**src/rtl/iir_out_fifo.sv**
```systemverilog
// iir_out_fifo: first-word-fall-through output FIFO behind the IIR filter.
// No backpressure to the filter; samples arriving while full are dropped.
//
// Parameters:
//   NB    - sample width in bits (filter output width)
//   DEPTH - number of storage entries, power of two, >= 2
//   CW    - count width, clog2(DEPTH+1)
// Ports:
//   clk      - single clock, rising edge
//   rst      - synchronous active-high reset
//   vIn/dIn  - sample from the filter (vOut/dOut of the filter)
//   ready    - consumer takes the head sample this cycle
//   vOut     - head sample valid (FIFO not empty)
//   dOut     - head sample, valid only while vOut = 1
//   count    - occupancy, 0..DEPTH
//   full     - count == DEPTH
//   ovf      - sticky, set when a sample is dropped
//   drop_cnt - saturating count of dropped samples
// Build option:
//   IIR_OUT_FIFO_DROP_CNT_EN - enables drop_cnt; when undefined it reads 0.

module iir_out_fifo #(
    parameter int NB    = 12,
    parameter int DEPTH = 8,
    parameter int CW    = 4
) (
    input  logic          clk,
    input  logic          rst,
    input  logic          vIn,
    input  logic [NB-1:0] dIn,
    input  logic          ready,
    output logic          vOut,
    output logic [NB-1:0] dOut,
    output logic [CW-1:0] count,
    output logic          full,
    output logic          ovf,
    output logic [15:0]   drop_cnt
);

    localparam int AW = (DEPTH > 1) ? $clog2(DEPTH) : 1;

    logic [NB-1:0] mem [DEPTH];
    logic [AW-1:0] rd_ptr;
    logic [AW-1:0] wr_ptr;

    logic push;
    logic pop;
    logic drop;

    assign vOut = (count != '0);
    assign full = (count == CW'(DEPTH));
    assign dOut = mem[rd_ptr];

    assign pop  = vOut & ready;
    // A pop in the same cycle frees the slot, so a full FIFO still accepts.
    assign push = vIn & (~full | pop);
    assign drop = vIn & full & ~pop;

    // Storage is deliberately left out of reset.
    always_ff @(posedge clk) begin
        if (push && !rst) begin
            mem[wr_ptr] <= dIn;
        end
    end

    // DEPTH is a power of two, so the pointers wrap naturally.
    always_ff @(posedge clk) begin
        if (rst) begin
            rd_ptr <= '0;
            wr_ptr <= '0;
            count  <= '0;
            ovf    <= 1'b0;
        end else begin
            if (push) begin
                wr_ptr <= wr_ptr + 1'b1;
            end
            if (pop) begin
                rd_ptr <= rd_ptr + 1'b1;
            end
            unique case ({push, pop})
                2'b10:   count <= count + 1'b1;
                2'b01:   count <= count - 1'b1;
                default: count <= count;
            endcase
            if (drop) begin
                ovf <= 1'b1;
            end
        end
    end

`ifdef IIR_OUT_FIFO_DROP_CNT_EN
    always_ff @(posedge clk) begin
        if (rst) begin
            drop_cnt <= '0;
        end else if (drop && drop_cnt != 16'hFFFF) begin
            drop_cnt <= drop_cnt + 16'd1;
        end
    end
`else
    assign drop_cnt = '0;
`endif

endmodule

```
**config.mk**
```make
export PLATFORM = ihp-sg13g2
export DESIGN_NAME = iir_out_fifo
export DESIGN_NICKNAME = d
export VERILOG_FILES = /design/src/rtl/iir_out_fifo.sv
export SDC_FILE = /design/constraint.sdc
export NUM_CORES = 1
export LEC_CHECK = 0
export ABC_AREA = 1
export BUFFER_PORTS_ARGS = -buffer_cell sg13g2_buf_2
export CORE_MARGIN = 17
export CORE_UTILIZATION = 35
export CTS_BUF_LIST = sg13g2_buf_4 sg13g2_buf_8
export CTS_CLUSTER_DIAMETER = 80
export DETAILED_ROUTE_END_ITERATION = 10
export PLACE_DENSITY = 0.58
export SLEW_MARGIN = 15
export SYNTH_ARGS = -nofsm -noshare
export SYNTH_HDL_FRONTEND = slang
export SYNTH_SLANG_ARGS = --single-unit
```
**constraint.sdc**
```tcl
create_clock -name clk -period 1.4 [get_ports clk]
set_input_delay 0.14 -clock clk [delete_from_list [all_inputs] [get_ports clk]]
set_output_delay 0.14 -clock clk [all_outputs]
set_load 0.02 [all_outputs]
```
==> results.py, run 1 <==
metrics = {
    "timing": {
        "whs_ns": 0.0745,
        "slew_violations": 0,
        "hold_violations": 0,
        "relSlewSlack": 0.906,
        "clock_skew_ns": 0.00426,
        "finalCritPeriodShare": 0.940,
        "drv_fanout": 1,
        "grt_setup_unrepaired": "true",
        "worst_slew_pin_slew_ns": 0.236,
        "min_period_ns": 1.32,
        "setup_viol": 0,
        "tns_ns": 0,
        "setup_ws_ns": 0.0838,
        "fmax_mhz": 760,
    },
    "logic_synthesis": {
        "ys_seq_area_frac": 0.553,
        "synth.avg_cell_area_um2": 16.0,
        "yosysMostFrequentCell": "o21ai_1",
        "yosysWarnings": 1,
        "synth_seq_cells": 110,
        "synthTopCellsByCount": "o21ai_1 (173), dfrbpq_1 (110), nand2_1 (104)",
        "synthesis.area_mm2": 0.00975,
        "synth.area.top_cells": "dfrbpq_1 (55%), o21ai_1 (16%), nand2_1 (7.7%)",
        "synth_cells": 610,
        "yosysTopAreaCellShare": 0.553,
        "synthFlopType": "dfrbpq_1",
        "synth_cell_types": 28,
        "synth_top_area_cell": "dfrbpq_1",
    },
    "power_and_ir_drop": {
        "p_total_mw": 8.18,
        "p_leak_nw": 1020,
        "max-vdd-ir-drop_mv": 12.3,
        "powerDensity_mw_per_mm2": 709,
    },
    "worst_setup_path": {
        "max_stage_delay_ns": 0.24,
        "startpoint_type": "flip-flop",
        "cp_cell_sequence": "nor3_2 -> nand3_1 -> and2_2 -> inv_1 -> nor2_1 -> nand2b_1 -> buf_2 -> o21ai_1",
        "path_delay_family": "simple AND/OR/NAND/NOR gates",
        "crit_path_end_kind": "flip-flop",
        "cp.required_ns": 1.49,
        "critPathKind": "flip-flop to flip-flop",
        "critPathBufInv": 2,
        "critPathArrivalTime_ns": 1.41,
        "path_max_fanout": 7,
        "cp_slowest_cell": "dfrbpq_1",
    },
    "die": {
        "io_pins": 51,
        "rows": 43,
        "start_util": 0.360,
        "n_tap_cell": 0,
        "design.die.area_mm2": 0.0404,
        "die_h_um": 201,
        "die_width_um": 201,
        "core_area_mm2": 0.0271,
    },
    "cts": {
        "clock-sinks": 110,
        "h-tree-depth": 4,
        "path_clk_slew_ns": 0.03,
        "cts_buffer_depth": 2,
        "clk_latency_ns": 0.23,
        "cts_buffers": 17,
        "cts_tree": "done",
        "cts_hold_buffers": 0,
        "clock-root-buffer": "buf_8",
    },
    "placement": {
        "hpwl_um": 13900,
        "placed_area_mm2": 0.0109,
        "gp_congestion": 0.463,
        "io_buffers": 34,
        "placed_cells": 773,
        "pre_cts_slack_ns": 0.0856,
    },
    "route": {
        "drtIter0Drc": 150,
        "ant_nets": 0,
        "routedWlPerCell_um": 22.6,
        "routed_wirelength_um": 18000,
        "num_vias": 4297,
        "vias_per_cell": 5.38,
        "firstDrtPassIters": 4,
        "drc_errors": 0,
    },
    "global_routing": {
        "grt_max_degree": 17,
        "grt_pass1_wl_um": 28300,
        "gr-total-overflow": 0,
        "antenna_found_initial": 0,
        "track_usage": 0.0615,
        "grt_pass1_vias": 4443,
    },
    "layout": {
        "nNetsFinal": 814,
        "final_util": 0.426,
        "drive_above_1_share": 0.145,
        "fin_area_mm2": 0.0115,
        "insertedDiodeCount": 0,
        "syn_to_final_growth_pct": 18.3,
        "instances_no_fill": 798,
    },
    "run_status": {
        "violations": "fanout limit",
        "status": "finished with violations",
    },
    "flow_run": {
        "drv_cap": 0,
    },
    "hold_path": {
        "hold_path_class": "primary input to flip-flop",
    },
}
==> cell type report <==
class | count | area [µm²]
timing repair buffer | 101 | 1040
tie | 126 | 914
clock inverter | 2 | 10.9
clock buffer | 17 | 401
sequential | 110 | 5390
inverter | 53 | 296
fill | 1696 | 15500
multi-input combinational | 389 | 3490
==> power by group <==
group,internal [mW],switching [mW]
Combinational,0.606,0.819
Clock,0.890,0.740
Sequential,4.94,0.182
Total,6.44,1.74
==> cell usage in the layout, fill, tap and decap left out <==
| cell type | synthesis | layout |
|---|---|---|
| inv_2 | 2 | 4 |
| dfrbpq_1 | 110 | 109 |
| tiehi | 1 | 110 |
| mux2_2 | 0 | 3 |
| buf_8 | 6 | 26 |
| nor2b_2 | 1 | 1 |
| nor3_2 | 3 | 3 |
| nand2b_2 | 0 | 1 |
| nor3_1 | 4 | 4 |
| and2_1 | 1 | 1 |
| nand2_2 | 13 | 13 |
| tielo | 1 | 16 |
| nand4_1 | 1 | 1 |
| inv_1 | 51 | 51 |
| and2_2 | 1 | 1 |
| nand2b_1 | 2 | 1 |
| nor2_2 | 1 | 1 |
| nor2_1 | 31 | 31 |
| nor2b_1 | 2 | 2 |
| dfrbpq_2 | 0 | 1 |
| mux2_1 | 12 | 9 |
| buf_1 | 34 | 32 |
| nand2_1 | 104 | 104 |
| a21oi_2 | 1 | 2 |
| buf_4 | 3 | 9 |
| xnor2_1 | 3 | 3 |
| buf_2 | 12 | 51 |
| o21ai_1 | 173 | 173 |
| a21oi_1 | 30 | 29 |
| nand3_1 | 6 | 6 |
==> sequential cells by signal, summed over array words and instances, names as in the netlist, named ones only <==
name	count
mem	96
count	4
ovf	1
rd_ptr	3
wr_ptr	3
==> worst reg2reg max path: stages (launching register included) <==
cell,delay [ns]
dfrbpq_1,0.24
nor3_2,0.07
nand3_1,0.04
and2_2,0.13
inv_1,0.05
nor2_1,0.12
nand2b_1,0.23
buf_2,0.18
o21ai_1,0.11
==> worst paths after layout <==
check	to	cells past startpoint	from	slack [ns]
min reg2reg	rd_ptr[2]$_SDFFE_PP0P_	1	rd_ptr[2]$_SDFFE_PP0P_	0.29
max reg2reg	mem[7][5]$_DFFE_PP_	8	count[2]$_SDFFE_PP0P_	0.08
min	ovf$_SDFFE_PP0P_	2	rst	0.07
max	mem[7][5]$_DFFE_PP_	8	count[2]$_SDFFE_PP0P_	0.08
==> layer usage <==
layer   GRT usage  up-vias  wire, µm
Metal2      0.149     1934      9600
Metal1          -     2323         -
Metal4          0        0       163
Metal5          0        -         0
Metal3      0.102       40      8270
==> cells by family after synthesis <==
logic type	after synthesis	share of synthesized area
compound gates	204	0.190
simple gates	170	0.139
flops	110	0.553
buf+inv	109	0.0901
mux	12	0.0223
xor+xnor	3	0.00447
other cells	2	0.00149
==> repair_timing <==
action | CTS | global route
setup buffers | 0 | 7
setup endpoints to repair | 11 | 39
pin swaps | 0 | 3
gates resized for setup | 9 | 30
No activity file was read; power rests on OpenSTA's default activity.
==> inputs of run 2 (changes only) <==
- CORE_ASPECT_RATIO: unset -> 0.9
- MAX_ROUTING_LAYER: unset -> Metal4
==> run 2 against run 1 <==
The run still ends with fanout limit unresolved; count of clock-buffer cells in the layout did not move; first-iteration DRC count rose by 23%; core utilization rose by 0.76 points; die area barely moved; routed wire length rose by 0.29%; sequential share of layout area fell by 0.93 points; critical path depth fell by 1; setup slack improved by 0.010 ns; critical endpoint is now dOut[7].
==> results.py, run 2 (synthesized netlist as in run 1, its figures left out) <==
metrics = {
    "run_status": {
        "status": "finished with violations",
        "violations": "fanout limit",
    },
    "placement": {
        "placed_area_mm2": 0.0109,
        "hpwl_um": 13900,
        "pre_cts_slack_ns": 0.0530,
        "io_buffers": 34,
        "gp_congestion": 0.602,
        "placed_cells": 770,
    },
    "power_and_ir_drop": {
        "p_int_mw": 6.47,
        "switchingPower_mw": 1.75,
        "sequentialPowerShare": 0.624,
        "swShare": 0.213,
        "max-vdd-ir-drop_mv": 13.3,
        "powerDensity_mw_per_mm2": 698,
        "power.share.clock": 0.199,
        "p_comb_frac": 0.178,
        "p_leak_nw": 1010,
    },
    "global_routing": {
        "grt_max_degree": 17,
        "gr-total-overflow": 0,
        "grt_pass1_vias": 4320,
        "antenna_found_initial": 0,
        "grt_pass1_wl_um": 27800,
        "track_usage": 0.0853,
    },
    "cts": {
        "path_clk_slew_ns": 0.03,
        "h-tree-depth": 4,
        "cts_tree": "done",
        "cts_buffer_depth": 2,
        "clk_latency_ns": 0.24,
        "clock-root-buffer": "buf_8",
        "cts_hold_buffers": 0,
        "cts_buffers": 17,
        "clock-sinks": 110,
    },
    "route": {
        "vias_per_cell": 5.30,
        "ant_nets": 0,
        "drc_errors": 0,
        "firstDrtPassIters": 4,
        "routedWlPerCell_um": 22.3,
        "drtIter0Drc": 184,
        "num_vias": 4304,
        "routed_wirelength_um": 18100,
    },
    "worst_setup_path": {
        "regToRegSetupSlack_ns": 0.12,
        "critPathKind": "flip-flop to output pin",
        "r2r-start": "count[0]$_SDFFE_PP0P_",
        "rr_worst_depth": 12,
        "critPathArrivalTime_ns": 1.17,
        "startpoint_type": "flip-flop",
        "r2r-end": "mem[6][7]$_DFFE_PP_",
        "crit_path_end_kind": "output pin",
        "cp.required_ns": 1.26,
        "path_max_fanout": 8,
    },
    "timing": {
        "clock_skew_ns": 0.00456,
        "worst_slew_pin_slew_ns": 0.267,
        "setup_viol": 0,
        "tns_ns": 0,
        "fmax_mhz": 766,
        "drv_fanout": 1,
        "grt_setup_unrepaired": "true",
        "hold_violations": 0,
        "finalCritPeriodShare": 0.933,
        "min_period_ns": 1.31,
        "relSlewSlack": 0.894,
        "slew_violations": 0,
        "setup_ws_ns": 0.0942,
    },
    "layout": {
        "fin_area_mm2": 0.0118,
        "final_util": 0.434,
        "insertedDiodeCount": 0,
        "largest-register": "mem",
        "nNetsFinal": 828,
        "syn_to_final_growth_pct": 20.8,
        "top_regs": "mem (96), count (4)",
        "final_common_cell": "o21ai_1",
        "mostFrequentLayoutCells": "o21ai_1 (173), tiehi (110), dfrbpq_1 (107), nand2_1 (103), inv_1 (51)",
        "drive_above_1_share": 0.150,
        "instances_no_fill": 812,
        "largest_register_ffs": 96,
    },
    "flow_run": {
        "drv_cap": 0,
    },
    "die": {
        "design.die.area_mm2": 0.0404,
        "die_h_um": 192,
        "start_util": 0.359,
        "die_width_um": 210,
        "n_tap_cell": 0,
        "io_pins": 51,
        "core_area_mm2": 0.0272,
        "rows": 41,
    },
    "hold_path": {
        "hold_path_class": "primary input to flip-flop",
        "whs_endpoint": "mem[3][1]$_DFFE_PP_",
        "hold_depth": 3,
        "holdCritStartpoint": "dIn[1]",
    },
}
run 2: changes by cell type in the layout (fill, tap and decap cells not counted), moves of 2 or more:
cell,before,now
buf_1,32,45
buf_2,51,45
buf_8,26,31
dfrbpq_1,109,107
dfrbpq_2,1,3
inv_2,4,2
inv_4,0,2
run 2: power by group through the flow:
stage	Sequential (mW)	Clock [mW]	Combinational, mW
finish	5.13	1.63	1.46
global route	5.16	1.79	1.64
CTS	5.13	1.67	1.33
detailed placement	5.17	0	1.32
global placement	5.15	0	1.30
floorplan	5.12	0	0.935
run 2: layout make-up:
cell class / count / area, µm²
multi-input cells: 389 / 3500
flip-flops and latches: 110 / 5390
inverters: 53 / 303
tie cells: 126 / 914
clock buffers: 17 / 401
clock inverters: 2 / 10.9
fillers: 1715 / 15400
repair buffers: 115 / 1260
run 2: timing repair:
item,CTS,global route
pin swaps,1,9
setup endpoints to repair,11,65
setup buffers,0,24
gates resized for setup,12,42
run 2: per-layer routing:
layer   GRT usage  wire length (µm)  vias to the layer above
Metal5          -                 0                        -
Metal1          -                 -                     2351
Metal4          0               432                        0
Metal2      0.147              9220                     1876
Metal3      0.103              8420                       77
run 2: through the flow:
step,hold WS (ns),power [mW]
finish,0.0715,8.22
global route,0.0442,8.59
CTS,0.0555,8.12
detailed placement,0.282,6.49
global placement,0.274,6.45
floorplan,0.239,6.06
run 2: how the worst max path moves through the flow:
stage | from | endpoint | cells past startpoint
final | flip-flop | dOut[7] | 7
after global routing | count[0]$_SDFFE_PP0P_ | mem[6][7]$_DFFE_PP_ | 12
after CTS | flip-flop | dOut[9] | 7
after detailed placement | count[1]$_SDFFE_PP0P_ | mem[7][7]$_DFFE_PP_ | 10
after global placement | count[1]$_SDFFE_PP0P_ | mem[7][8]$_DFFE_PP_ | 10
after floorplan | count[0]$_SDFFE_PP0P_ | count[3]$_SDFFE_PP0P_ | 12
run 2: critical path, cell delays in order (launching register included):
cell      delay, ns
dfrbpq_2       0.21
buf_8          0.09
buf_8          0.07
buf_4          0.10
nor2_1         0.04
o21ai_1        0.16
mux2_1         0.15
buf_2          0.11
==> inputs of run 3 (changes only) <==
- CTS_BUF_LIST: sg13g2_buf_4 sg13g2_buf_8 -> sg13g2_buf_16
==> run 3 against run 2 <==
The flow still finishes with violations (fanout limit); flip-flop and latch count stayed put; register-to-register slack about the same; fmax fell by 2.2%; via count increased by 1.2%.
==> results.py, run 3 (synthesized netlist as in run 1, its figures left out) <==
metrics = {
    "worst_setup_path": {
        "startpoint_type": "flip-flop",
        "cp.required_ns": 1.26,
        "critPathArrivalTime_ns": 1.20,
        "path_max_fanout": 8,
        "regToRegSetupSlack_ns": 0.13,
        "crit_path_end_kind": "output pin",
        "critPathKind": "flip-flop to output pin",
    },
    "timing": {
        "setup_viol": 0,
        "grt_setup_unrepaired": "true",
        "finalCritPeriodShare": 0.954,
        "worst_slew_pin_slew_ns": 0.279,
        "drv_fanout": 1,
        "setup_ws_ns": 0.0644,
        "relSlewSlack": 0.889,
        "clock_skew_ns": 0.0136,
        "min_period_ns": 1.34,
        "slew_violations": 0,
        "fmax_mhz": 749,
        "hold_violations": 0,
    },
    "die": {
        "start_util": 0.359,
        "design.die.area_mm2": 0.0404,
        "io_pins": 51,
        "core_area_mm2": 0.0272,
        "die_h_um": 192,
        "n_tap_cell": 0,
        "die_width_um": 210,
        "rows": 41,
    },
    "power_and_ir_drop": {
        "swShare": 0.206,
        "p_comb_frac": 0.168,
        "max-vdd-ir-drop_mv": 10.9,
        "p_int_mw": 7.43,
        "power.share.clock": 0.283,
        "p_leak_nw": 989,
        "powerDensity_mw_per_mm2": 751,
        "switchingPower_mw": 1.92,
        "sequentialPowerShare": 0.549,
    },
    "cts": {
        "clock-sinks": 110,
        "cts_tree": "done",
        "cts_buffers": 17,
        "path_clk_slew_ns": 0.03,
        "clock-root-buffer": "buf_16",
        "h-tree-depth": 4,
        "clk_latency_ns": 0.23,
        "cts_buffer_depth": 2,
        "cts_hold_buffers": 0,
    },
    "flow_run": {
        "drv_cap": 0,
    },
    "placement": {
        "pre_cts_slack_ns": 0.0530,
        "hpwl_um": 13900,
        "gp_congestion": 0.602,
        "io_buffers": 34,
    },
    "layout": {
        "insertedDiodeCount": 0,
        "final_util": 0.459,
        "final_common_cell": "o21ai_1",
        "top_regs": "mem (96), count (4)",
        "mostFrequentLayoutCells": "o21ai_1 (173), tiehi (110), dfrbpq_1 (107), nand2_1 (103), inv_1 (51)",
        "syn_to_final_growth_pct": 27.7,
        "fillers": 1645,
        "nNetsFinal": 836,
        "largest-register": "mem",
        "drive_above_1_share": 0.159,
        "largest_register_ffs": 96,
    },
    "global_routing": {
        "gr-total-overflow": 0,
        "antenna_found_initial": 0,
        "grt_max_degree": 17,
        "grt_pass1_wl_um": 27900,
        "track_usage": 0.0863,
        "grt_pass1_vias": 4325,
    },
    "route": {
        "firstDrtPassIters": 4,
        "ant_nets": 0,
        "routed_wirelength_um": 18600,
        "drc_errors": 0,
        "drtIter0Drc": 252,
        "routedWlPerCell_um": 22.7,
        "num_vias": 4355,
        "vias_per_cell": 5.31,
    },
    "run_status": {
        "violations": "fanout limit",
        "status": "finished with violations",
    },
    "hold_path": {
        "hold_path_class": "primary input to flip-flop",
    },
}
[run 3: layout make-up]
type	count	area, µm²	area share
Clock buffer	17	771	0.0619
Clock inverter	2	10.9	0.000874
Tie cell	126	914	0.0734
Multi-Input combinational cell	389	3510	0.282
Inverter	53	310	0.0249
Sequential cell	110	5390	0.433
Timing Repair Buffer	123	1540	0.123
[run 3: per-stage QoR]
stage / TNS, ns / total power, mW / area [µm²] / hold WS (ns) / cells
4_1_cts: 0 / 9.15 / 11700 / 0.0574 / 789
5_1_grt: -0.412 / 9.72 / 12500 / 0.0221 / 820
2_1_floorplan: 0 / 6.06 / 10700 / 0.239 / 734
3_3_place_gp: 0 / 6.45 / 10900 / 0.274 / 770
3_5_place_dp: 0 / 6.49 / 10900 / 0.282 / 770
6_report: 0 / 9.35 / 12500 / 0.0807 / 820
[run 3: repair_timing]
item                       4_1_cts  5_1_grt
setup buffers                    0       33
pin swaps                        2       16
setup endpoints to repair       11       86
resized for setup               12       67
[run 3: path summary, 6_finish.rpt]
kind | start | end | cells after the start
worst max register to register | count[1]$_SDFFE_PP0P_ | mem[2][10]$_DFFE_PP_ | 10
worst min-delay path | dIn[1] | mem[3][1]$_DFFE_PP_ | 3
worst min register to register | mem[1][2]$_DFFE_PP_ | mem[1][2]$_DFFE_PP_ | 2
worst max-delay path | flip-flop | dOut[2] | 7
[run 3: power groups by stage]
stage | logic [mW] | clock network (mW) | registers [mW]
finish | 1.57 | 2.64 | 5.13
global route | 1.75 | 2.80 | 5.17
CTS | 1.33 | 2.69 | 5.13
detailed placement | 1.32 | 0 | 5.17
global placement | 1.30 | 0 | 5.15
floorplan | 0.935 | 0 | 5.12
[run 3: critical path: stages (launching register included)]
cell and delay [ns]:
dfrbpq_2 0.22, inv_8 0.05, buf_16 0.08, buf_16 0.07, o21ai_1 0.13, o21ai_1 0.14
mux2_2 0.18, buf_8 0.09
[run 3: routing by layer]
layer	global-route usage	wire length (µm)	share of wire
Metal5	-	0	0
Metal4	0.000112	360	0.019
Metal3	0.103	8570	0.46
Metal2	0.150	9710	0.52
